**src/rtl/hazard_ctrl.sv**
```systemverilog
// Hazard controller for the 5-stage MIPS core: load-use, ID-resolved branch and
// HI/LO / mult-div stalls, the mult/div busy FSM and a saturating stall counter.
`timescale 1ns/1ps
module hazard_ctrl #(
  parameter int MULT_CYCLES = 4,
  parameter int DIV_CYCLES  = 32,
  parameter int CNT_W       = 6,
  parameter int STALL_CNT_W = 16
) (
  input  logic                   clk,
  input  logic                   rst_n,
  input  logic [4:0]             IF_ID_rs,
  input  logic [4:0]             IF_ID_rt,
  input  logic                   ID_uses_rt,
  input  logic                   ID_branch,
  input  logic                   ID_branch_taken,
  input  logic                   ID_hilo_read,
  input  logic                   ID_muldiv,
  input  logic                   ID_EX_mem_read,
  input  logic                   ID_EX_reg_write,
  input  logic [4:0]             ID_EX_rd,
  input  logic                   EX_MEM_mem_read,
  input  logic [4:0]             EX_MEM_rd,
  input  logic                   EX_muldiv_start,
  input  logic                   EX_muldiv_op,
  output logic                   pc_write,
  output logic                   IF_ID_write,
  output logic                   ID_EX_flush,
  output logic                   IF_ID_flush,
  output logic                   muldiv_busy,
  output logic                   muldiv_done,
  output logic [STALL_CNT_W-1:0] stall_count
);

  typedef enum logic [1:0] {IDLE, BUSY, DONE} md_state_t;

  localparam logic [CNT_W-1:0] MULT_LOAD = CNT_W'(MULT_CYCLES - 1);
  localparam logic [CNT_W-1:0] DIV_LOAD  = CNT_W'(DIV_CYCLES - 1);

  md_state_t        state, state_nxt;
  logic [CNT_W-1:0] cnt, cnt_nxt;

  logic load_use, br_stall, hilo_stall, md_stall, stall;

  // r0 is hard-wired to zero, so a write to it can never create a dependency.
  function automatic logic src_match(input logic [4:0] x, input logic [4:0] rs,
                                     input logic [4:0] rt, input logic uses_rt);
    return (x != 5'd0) && ((x == rs) || (uses_rt && (x == rt)));
  endfunction

  function automatic logic [STALL_CNT_W-1:0] sat_inc(input logic [STALL_CNT_W-1:0] v);
    return (&v) ? v : v + STALL_CNT_W'(1);
  endfunction

  function automatic logic [CNT_W-1:0] md_load(input logic op);
    return op ? DIV_LOAD : MULT_LOAD;
  endfunction

  always_comb begin
    load_use   = ID_EX_mem_read && src_match(ID_EX_rd, IF_ID_rs, IF_ID_rt, ID_uses_rt);
    br_stall   = ID_branch &&
                 ((ID_EX_reg_write && src_match(ID_EX_rd, IF_ID_rs, IF_ID_rt, ID_uses_rt)) ||
                  (EX_MEM_mem_read && src_match(EX_MEM_rd, IF_ID_rs, IF_ID_rt, ID_uses_rt)));
    hilo_stall = ID_hilo_read && (EX_muldiv_start || (state != IDLE));
    md_stall   = ID_muldiv && (EX_muldiv_start || (state == BUSY));
    stall      = load_use || br_stall || hilo_stall || md_stall;
  end

  // FSM state register
  always_ff @(posedge clk or negedge rst_n) begin
    if (!rst_n) begin
      state <= IDLE;
      cnt   <= '0;
    end else begin
      state <= state_nxt;
      cnt   <= cnt_nxt;
    end
  end

  // FSM next state; a start while BUSY is unreachable because md_stall holds it in ID
  always_comb begin
    state_nxt = state;
    cnt_nxt   = cnt;
    unique case (state)
      IDLE: begin
        if (EX_muldiv_start) begin
          state_nxt = BUSY;
          cnt_nxt   = md_load(EX_muldiv_op);
        end
      end
      BUSY: begin
        if (cnt == '0) state_nxt = DONE;
        else           cnt_nxt   = cnt - CNT_W'(1);
      end
      DONE: begin
        if (EX_muldiv_start) begin
          state_nxt = BUSY;
          cnt_nxt   = md_load(EX_muldiv_op);
        end else begin
          state_nxt = IDLE;
        end
      end
      default: begin
        state_nxt = IDLE;
        cnt_nxt   = '0;
      end
    endcase
  end

  // Outputs; while reset is held the pipeline runs free and nothing is flagged
  always_comb begin
    pc_write    = 1'b1;
    IF_ID_write = 1'b1;
    ID_EX_flush = 1'b0;
    IF_ID_flush = 1'b0;
    muldiv_busy = 1'b0;
    muldiv_done = 1'b0;
    if (rst_n) begin
      muldiv_busy = (state == BUSY);
      muldiv_done = (state == DONE);
      if (stall) begin
        pc_write    = 1'b0;
        IF_ID_write = 1'b0;
        ID_EX_flush = 1'b1;
      end else begin
        IF_ID_flush = ID_branch && ID_branch_taken;
      end
    end
  end

  always_ff @(posedge clk or negedge rst_n) begin
    if (!rst_n)     stall_count <= '0;
    else if (stall) stall_count <= sat_inc(stall_count);
  end

endmodule

```
**config.mk**
```make
export PLATFORM = asap7
export DESIGN_NAME = hazard_ctrl
export DESIGN_NICKNAME = d
export VERILOG_FILES = /design/src/rtl/hazard_ctrl.sv
export SDC_FILE = /design/constraint.sdc
export NUM_CORES = 1
export LEC_CHECK = 0
export BUFFER_PORTS_ARGS = -buffer_cell BUFx2_ASAP7_75t_R
export CORE_MARGIN = 1
export CORE_UTILIZATION = 50
export CORNER = TC
export DETAILED_ROUTE_END_ITERATION = 8
export GPL_ROUTABILITY_DRIVEN = 1
export PLACE_DENSITY = 0.79
export SLEW_MARGIN = 20
export SYNTH_ARGS = -nofsm -noshare
export SYNTH_HDL_FRONTEND = slang
export SYNTH_SLANG_ARGS = --single-unit
```
**constraint.sdc**
```tcl
# times in ps, capacitances in fF
create_clock -name clk -period 420 [get_ports clk]
set_clock_uncertainty 5 [all_clocks]
set_input_delay 42 -clock clk [delete_from_list [all_inputs] [get_ports clk]]
set_output_delay 42 -clock clk [all_outputs]
set_load 0.5 [all_outputs]
```
**asap7_excerpts/config.mk**
```make
# Some lines of asap7/config.mk
# A value set with ?= is a default, which the design's own settings replace.
export DONT_USE_CELLS          = *x1p*_ASAP7* *xp*_ASAP7*
export DONT_USE_CELLS          += SDF* ICG*
export IO_PLACER_H             ?= M4
export IO_PLACER_V             ?= M5
export MIN_ROUTING_LAYER       ?= M2
export MIN_CLK_ROUTING_LAYER   ?= M4
export MAX_ROUTING_LAYER       ?= M7
```
**asap7_excerpts/tech.lef**
```lef
# Some lines of asap7/lef/asap7_tech_1x_201209.lef
LAYER M2
  TYPE ROUTING ;
  DIRECTION HORIZONTAL ;
  WIDTH 0.018 ;
  PITCH 0.045 0.036 ;
END M2
LAYER M3
  TYPE ROUTING ;
  DIRECTION VERTICAL ;
  PITCH 0.036 ;
  WIDTH 0.018 ;
END M3
LAYER M4
  TYPE ROUTING ;
  DIRECTION HORIZONTAL ;
  PITCH 0.048 ;
  WIDTH 0.024 ;
END M4
LAYER M5
  TYPE ROUTING ;
  DIRECTION VERTICAL ;
  PITCH 0.048 ;
  WIDTH 0.024 ;
END M5
LAYER M6
  TYPE ROUTING ;
  DIRECTION HORIZONTAL ;
  PITCH 0.064 ;
  WIDTH 0.032 ;
END M6
LAYER M7
  TYPE ROUTING ;
  DIRECTION VERTICAL ;
  PITCH 0.064 ;
  WIDTH 0.032 ;
  TYPE ROUTING ;
  DIRECTION VERTICAL ;
END M7
# Some lines of asap7/lef/asap7sc7p5t_28_R_1x_220121a.lef
SITE asap7sc7p5t
  CLASS CORE ;
  SIZE 0.054 BY 0.270 ;
END asap7sc7p5t
```
**asap7_excerpts/setRC.tcl**
```tcl
# Some lines of asap7/setRC.tcl
# Resistance in kohm and capacitance in fF, per um of wire. Final timing uses extracted values instead.
set_layer_rc -layer M2 -resistance 4.62311E-02 -capacitance 1.84542E-01
set_layer_rc -layer M3 -resistance 3.63251E-02 -capacitance 1.53955E-01
set_layer_rc -layer M4 -resistance 2.03083E-02 -capacitance 1.89434E-01
set_layer_rc -layer M5 -resistance 1.93005E-02 -capacitance 1.71593E-01
set_layer_rc -layer M6 -resistance 1.18619E-02 -capacitance 1.76146E-01
set_layer_rc -layer M7 -resistance 1.25311E-02 -capacitance 1.47030E-01
set_wire_rc -signal -resistance 3.23151E-02 -capacitance 1.73323E-01
set_wire_rc -clock -resistance 5.13971E-02 -capacitance 1.44549E-01
```
**asap7_excerpts/cells.lib**
```liberty
/* Excerpt of the cell library that the flow read, with its values unchanged. Cells: for some kinds
   of gate, the type with the most total area after synthesis. It also covers part of the worst
   setup path after synthesis. Delay tables are given for some arcs of that path, cut to the rows
   and columns near its slews and loads. Where several tables fit an arc's edges, the slowest sets
   its delay; tables that set no delay on this path are left out. Further tables are examples, with
   their first few index points only. All files have the units and conditions of the first. Other
   cells, attributes and tables are omitted. */
/* asap7/lib/NLDM/asap7sc7p5t_INVBUF_RVT_TT_nldm_220122.lib.gz */
library (asap7sc7p5t_INVBUF_RVT_TT_nldm_211120) {
  delay_model : table_lookup;
  capacitive_load_unit (1,ff);
  leakage_power_unit : "1pW";
  time_unit : "1ps";
  voltage_unit : "1V";
  nom_temperature : 25;
  nom_voltage : 0.7;
  operating_conditions (PVT_0P7V_25C) {
    process : 1;
    temperature : 25;
    voltage : 0.7;
  }
  lu_table_template (delay_template_7x7_x1) {
    variable_1 : input_net_transition;
    variable_2 : total_output_net_capacitance;
  }
  cell (BUFx6f_ASAP7_75t_R) {
    area : 0.1458;
    pin (Y) {
      direction : output;
      function : "A";
      timing () {
        related_pin : "A";
        timing_sense : positive_unate;
        timing_type : combinational;
        cell_fall (delay_template_7x7_x1) {
          index_1 ("20, 40, 80");
          index_2 ("5.76, 11.52");
          values ( \
            "23.4789, 27.2467", \
            "29.6023, 33.501", \
            "38.1133, 42.1747" \
          );
        }
      }
    }
    pin (A) {
      direction : input;
      capacitance : 1.20287;
      rise_capacitance : 1.20169;
      fall_capacitance : 1.20287;
    }
  }
  cell (INVx1_ASAP7_75t_R) {
    area : 0.04374;
    leakage_power () {
      value : 51.1588;
    }
    pin (Y) {
      direction : output;
      function : "!A";
    }
    pin (A) {
      direction : input;
      capacitance : 0.619928;
      rise_capacitance : 0.619928;
      fall_capacitance : 0.619647;
    }
  }
}
/* asap7/lib/NLDM/asap7sc7p5t_SEQ_RVT_TT_nldm_220123.lib */
library (asap7sc7p5t_SEQ_RVT_TT_nldm_220123) {
  power_lut_template (passive_power_template_7x1) {
    variable_1 : input_transition_time;
  }
  cell (DFFASRHQNx1_ASAP7_75t_R) {
    area : 0.37908;
    leakage_power () {
      value : 288.555;
    }
    pin (QN) {
      direction : output;
      function : "IQN";
    }
    pin (CLK) {
      direction : input;
      capacitance : 0.462899;
      rise_capacitance : 0.462899;
      fall_capacitance : 0.461096;
      internal_power () {
        when : "(!D * !RESETN * !SETN * !QN)";
        rise_power (passive_power_template_7x1) {
          index_1 ("5, 10");
          values ( \
            "0.267014, 0.264108" \
          );
        }
      }
    }
    pin (D) {
      direction : input;
      capacitance : 0.561679;
      rise_capacitance : 0.561679;
      fall_capacitance : 0.558755;
    }
    pin (RESETN) {
      direction : input;
      capacitance : 0.73979;
      rise_capacitance : 0.73979;
      fall_capacitance : 0.737324;
    }
    pin (SETN) {
      direction : input;
      capacitance : 1.07945;
      rise_capacitance : 1.07724;
      fall_capacitance : 1.07945;
    }
    ff (IQN,IQNN) {
      clear : "!SETN";
      clocked_on : "CLK";
      next_state : "!D";
      preset : "!RESETN";
    }
  }
}
/* asap7/lib/NLDM/asap7sc7p5t_SIMPLE_RVT_TT_nldm_211120.lib.gz */
library (asap7sc7p5t_SIMPLE_RVT_TT_nldm_211120) {
  lu_table_template (delay_template_7x7_x1) {
    variable_1 : input_net_transition;
    variable_2 : total_output_net_capacitance;
  }
  power_lut_template (power_template_7x7_x1) {
    variable_1 : input_transition_time;
    variable_2 : total_output_net_capacitance;
  }
  cell (AND3x2_ASAP7_75t_R) {
    area : 0.10206;
    pin (Y) {
      direction : output;
      function : "(A * B * C)";
      timing () {
        related_pin : "C";
        timing_sense : positive_unate;
        timing_type : combinational;
        cell_fall (delay_template_7x7_x1) {
          index_1 ("10, 20");
          index_2 ("1.44, 2.88");
          values ( \
            "19.4887, 22.4499", \
            "23.2296, 26.1804" \
          );
        }
      }
    }
    pin (A) {
      direction : input;
      capacitance : 0.590458;
      rise_capacitance : 0.589166;
      fall_capacitance : 0.590458;
    }
    pin (B) {
      direction : input;
      capacitance : 0.550805;
      rise_capacitance : 0.550805;
      fall_capacitance : 0.539369;
    }
    pin (C) {
      direction : input;
      capacitance : 0.584114;
      rise_capacitance : 0.584114;
      fall_capacitance : 0.571866;
    }
  }
  cell (OR5x1_ASAP7_75t_R) {
    area : 0.11664;
    pin (Y) {
      direction : output;
      function : "(A) + (B) + (C) + (D) + (E)";
      timing () {
        related_pin : "E";
        timing_sense : positive_unate;
        timing_type : combinational;
        cell_fall (delay_template_7x7_x1) {
          index_1 ("10, 20, 40, 80");
          index_2 ("0.72, 1.44, 2.88, 5.76, 11.52");
          values ( \
            "46.5301, 51.051, 58.3369, 70.1981, 90.7104", \
            "48.4148, 52.9409, 60.2208, 72.0801, 92.6114", \
            "51.6454, 56.1852, 63.4548, 75.3126, 95.836", \
            "56.4926, 61.1164, 68.4875, 80.4544, 101.062" \
          );
        }
      }
    }
    pin (A) {
      direction : input;
      capacitance : 0.516661;
      rise_capacitance : 0.516661;
      fall_capacitance : 0.515297;
    }
    pin (B) {
      direction : input;
      capacitance : 0.469667;
      rise_capacitance : 0.458156;
      fall_capacitance : 0.469667;
    }
    pin (C) {
      direction : input;
      capacitance : 0.468006;
      rise_capacitance : 0.456165;
      fall_capacitance : 0.468006;
    }
    pin (D) {
      direction : input;
      capacitance : 0.468636;
      rise_capacitance : 0.457041;
      fall_capacitance : 0.468636;
    }
    pin (E) {
      direction : input;
      capacitance : 0.505944;
      rise_capacitance : 0.493509;
      fall_capacitance : 0.505944;
    }
  }
  cell (XNOR2x1_ASAP7_75t_R) {
    area : 0.17496;
    pin (Y) {
      direction : output;
      function : "(A * B) + (!A * !B)";
      timing () {
        related_pin : "B";
        timing_sense : negative_unate;
        timing_type : combinational;
        when : "!A";
        cell_rise (delay_template_7x7_x1) {
          index_1 ("10, 20, 40");
          index_2 ("0.72, 1.44, 2.88");
          values ( \
            "11.5028, 14.4283, 20.1253", \
            "13.9732, 17.0987, 22.7931", \
            "17.5456, 21.2578, 27.8276" \
          );
        }
      }
    }
    pin (A) {
      direction : input;
      capacitance : 1.51956;
      rise_capacitance : 1.48636;
      fall_capacitance : 1.51956;
    }
    pin (B) {
      direction : input;
      capacitance : 1.51635;
      rise_capacitance : 1.50544;
      fall_capacitance : 1.51635;
    }
  }
  cell (XNOR2x2_ASAP7_75t_R) {
    area : 0.16038;
    leakage_power () {
      value : 236.537;
    }
    pin (Y) {
      direction : output;
      function : "(A * B) + (!A * !B)";
      internal_power () {
        related_pin : "B";
        when : "!A";
        rise_power (power_template_7x7_x1) {
          index_1 ("5, 10, 20");
          index_2 ("1.44, 2.88, 5.76");
          values ( \
            "0.489691, 0.497529, 0.505231", \
            "0.485732, 0.493245, 0.500665", \
            "0.479902, 0.487415, 0.495257" \
          );
        }
      }
    }
    pin (A) {
      direction : input;
      capacitance : 0.972655;
      rise_capacitance : 0.968393;
      fall_capacitance : 0.972655;
    }
    pin (B) {
      direction : input;
      capacitance : 0.940348;
      rise_capacitance : 0.940348;
      fall_capacitance : 0.83577;
    }
  }
}
```
The excerpt's cells in the synthesized netlist

Instances and area:

| cell type                     | number | total area (µm²) |
|---|---|---|
| DFFASRHQNx1                   | 24     | 9.098 |
| XNOR2x2                       | 22     | 3.528 |
| XNOR2x1                       | 9      | 1.575 |
| INVx1                         | 32     | 1.400 |
| OR5x1                         | 4      | 0.467 |
| AND3x2                        | 2      | 0.204 |
| BUFx6f                        | 1      | 0.146 |
| types not in the excerpt (23) | 78     | 7.669 |
| total                         | 172    | 24.086 |

Worst setup path after synthesis, arc by arc

No wires, ideal clock.

Path kind: register to register
Clock arrival at the launching flip-flop: 0.0 ps

Arcs:

| cell type   | timing arc | edge in and out | input slew (ps) | fanout | load (fF) | cell delay (ps) |
|---|---|---|---|---|---|---|
| DFFASRHQNx1 | CLK->QN    | rise->fall      | 0.0             | 4      | 3.20      | 67.0 |
| OR5x1       | E->Y       | fall->fall      | 40.2            | 2      | 1.13      | 54.2 |
| OR5x1       | E->Y       | fall->fall      | 19.3            | 5      | 3.22      | 61.5 |
| OR4x1       | C->Y       | fall->fall      | 33.8            | 5      | 3.42      | 54.4 |
| BUFx6f      | A->Y       | fall->fall      | 32.3            | 10     | 5.86      | 27.3 |
| AND3x2      | C->Y       | fall->fall      | 12.1            | 2      | 2.52      | 22.5 |
| XNOR2x1     | B->Y       | fall->rise      | 12.7            | 1      | 0.56      | 11.5 |

Arrival: 298.5 ps
Required time: 386.7 ps
Setup slack: 88.2 ps

==> results.md <==
- Status: complete, no violations
- DR vias: 1,767
- Critical Path RT: between 300 and 400 ps
- Reg clk slew, reported paths: ~40 ps
- Starting Density: 51.6%
- Syn avg cell area: 0.140 um^2
- DRC viols: 0
- Sw Ratio: 36.2%
- Fillers: 272
- Clock Power Share: 10.2%
- Mapped Area: between 20 and 25 um^2
- Average wire per standard cell: 1.48 um
- Global-route wire length before repair: 749 um
- Asr flop ratio synth: 100%
- Vias per cell: 5.89
- Worst Setup Path Type: flip-flop to primary output
- Headroom to the max-slew limit: 62.3%
- Leakage: 20.9 nW
- Endpoints failing hold: 0
- Synth top area cells: DFFASRHQNx1 (38%), XNOR2x2 (15%), XNOR2x1 (6.5%)
- CTS Buf Count: 3
- CTS root buffer: BUFx2
- Final setup violation count: 0
- Dpl hpwl: between 300 and 400 um
- Hold Path Depth: 2
- Fmax achieved: around 2500 MHz
- Slew @ Worst Pin: 120 ps
- Global-route congestion overflow total: 0
- Die area: 79.9 um^2
- Slew Limit Fails: 0
- Routed wire length: between 400 and 500 um
- Commonest cells post-synth: INVx1 (32), DFFASRHQNx1 (24), XNOR2x2 (22)
- Sequential area share after synthesis: 37.8%
- CP arrival: around 350 ps
- Clock Tree Buf Depth: 2
- HP Class: input port to flip-flop
- Clock Latency Late Sink: 49 ps
- Max-cap viol count: 0
- Final setup TNS: 0 ps
- RSZ-0062 raised after global routing: false
- R2r startpoint: stall_count[2]
- Seq cells post-synth: 24
- WL M2: 158 um
- Tmin final: roughly 400 ps
- Power Density: 11,200 nW/um^2
- # clock sinks: 24
- Post-synth cell types: 30
- Pwr Total: about 0.34 mW
- Hold EP: state[0]
- Die W: 8.94 um
- Core ar.: 46.7 um^2
- Yosys top cell area share: 37.8%
- Antenna Cells: 0
- Reg2reg setup slack: between 50 and 60 ps
- Busiest layer in global routing: M2
- CP Capture Type: primary output
- Net Switching: approximately 0.12 mW
- PortBufs: 53
- Layout area overhead: 27.0%
- Cell with the most instances after synthesis: INVx1
- DRT iter0 DRCs: 50
- Final period utilization: a little over nine tenths
- Design internal power: 0.219 mW
- M3 WL: ~210 um
- Die H: 8.94 um
- I/O pin count: 54
- YS warnings: 1
- Multi-input logic area: 13.2 um^2
- M2 usage: 15.5%
- Routed wire length on M4: 55 um
- Gate Count Post-Synth: 172
- Share of layout cells above drive strength 1: 40.4%
- Post-layout net count: approximately 280
- Synth area leader: DFFASRHQNx1
- CTS tree: done
- GRT Util Overall: 7.27%
- Seq. cell area: 9.10 um^2
- Peak supply drop: 0.00197 V
- Rows: 25
- Largest net degree at the start of global routing: 29
- M3 GRT Util: 13.8%
- Antenna Nets Post-Route: 0
- RR Endpoint: stall_count[4]
- Worst-path fanout max: 17
- Drt first pass iters: 4
- Flop pwr share: 41.3%
- Synth Flop Type: DFFASRHQNx1
- GPL Wtd Cong: 0.537
- Worst reg-to-reg path cell count: 5
- HP Start: EX_muldiv_start
- Vias in the first global route: 1,756
- # H-tree levels: 1
- Gate power share: 48.5%
- Startpoint types: flip-flop
- M4 usage: 3.67%
layout by cell type (no fill, tap or decap), types with 2 or more instances in the layout:
cell	count
BUFx2	57
INVx1	32
DFFASRHQNx1	24
TIEHIx1	24
XNOR2x2	22
AND3x1	14
AND4x1	9
XNOR2x1	9
AO21x1	7
OA21x2	7
AND2x2	6
NOR2x1	6
OR5x1	4
OR3x1	4
AOI21x1	3
OR4x1	3
NAND2x1	3
AO221x1	3
AND3x2	2
critical path: stages (launching register included):
cell and delay (ps):
DFFASRHQNx1 81, AND2x2 39, OR3x1 32, AO222x2 67
INVx1 26, AND4x1 35, BUFx2 20
power by group through the flow:
stage / sequential, mW / clock, mW / combinational [mW]
6_report: 0.142 / 0.0351 / 0.167
3_3_place_gp: 0.144 / 0 / 0.165
2_1_floorplan: 0.139 / 0 / 0.126
4_1_cts: 0.142 / 0.0360 / 0.167
5_1_grt: 0.145 / 0.0381 / 0.175
3_5_place_dp: 0.145 / 0 / 0.166
timing repair:
action,4_1_cts,5_1_grt
resized for setup,0,0
hold endpoints to repair,2,0
endpoints found under the setup margin,0,0
setup buffers,0,0
hold buffers,1,0
how the worst max path moves through the flow:
stage                               from              to  slack [ps]  cells past startpoint
after CTS                       state[1]     IF_ID_flush          21                      6
after global routing            state[1]     IF_ID_flush          13                      6
after floorplan           stall_count[2]  stall_count[1]          88                      6
after detailed placement  stall_count[2]  stall_count[4]          63                      5
after global placement    stall_count[2]  stall_count[4]          66                      5
final                           state[1]     IF_ID_flush          23                      6
registers in the layout, indices dropped and copies added (netlist names):
register     count
cnt              6
state            2
stall_count     16
kinds of logic (layout without fill, tap and decap cells):
family,after synthesis,in the layout,synth area share (%)
and+or+nand+nor,53,53,20.7
xor gates and xnor gates,32,32,21.9
other,1,24,0.182
DFF,24,24,37.8
AOI/OAI and AO/OA,26,26,12.1
buffers and inverters,36,91,7.38
through the flow:
stage	hold slack (ps)	std cells	area [um^2]	util, %	setup slack [ps]
after floorplan	15.8	195	25.1	-	88.2
after global placement	56.5	295	30.1	64.6	65.9
after detailed placement	56.6	295	30.1	64.6	63.2
after CTS	7.13	300	30.6	65.6	20.7
after global routing	5.35	300	30.6	65.6	12.7
final	8.88	300	30.6	65.6	22.8
layout make-up:
cell class | count | share of cell area (%)
Sequential cell | 24 | 29.7
Timing Repair Buffer | 55 | 13.2
Multi-Input combinational cell | 111 | 43.0
Clock buffer | 4 | 1.29
Tie cell | 24 | 3.43
Inverter | 32 | 4.58
Tap cell | 50 | 4.77
layer usage:
metal	vias up	share of wire, %
M3	110	48
M7	-	0
M2	934	36
M6	0	0
M4	26	12
M1	697	-
M5	0	4.3
(Power assumes the default switching activity.)
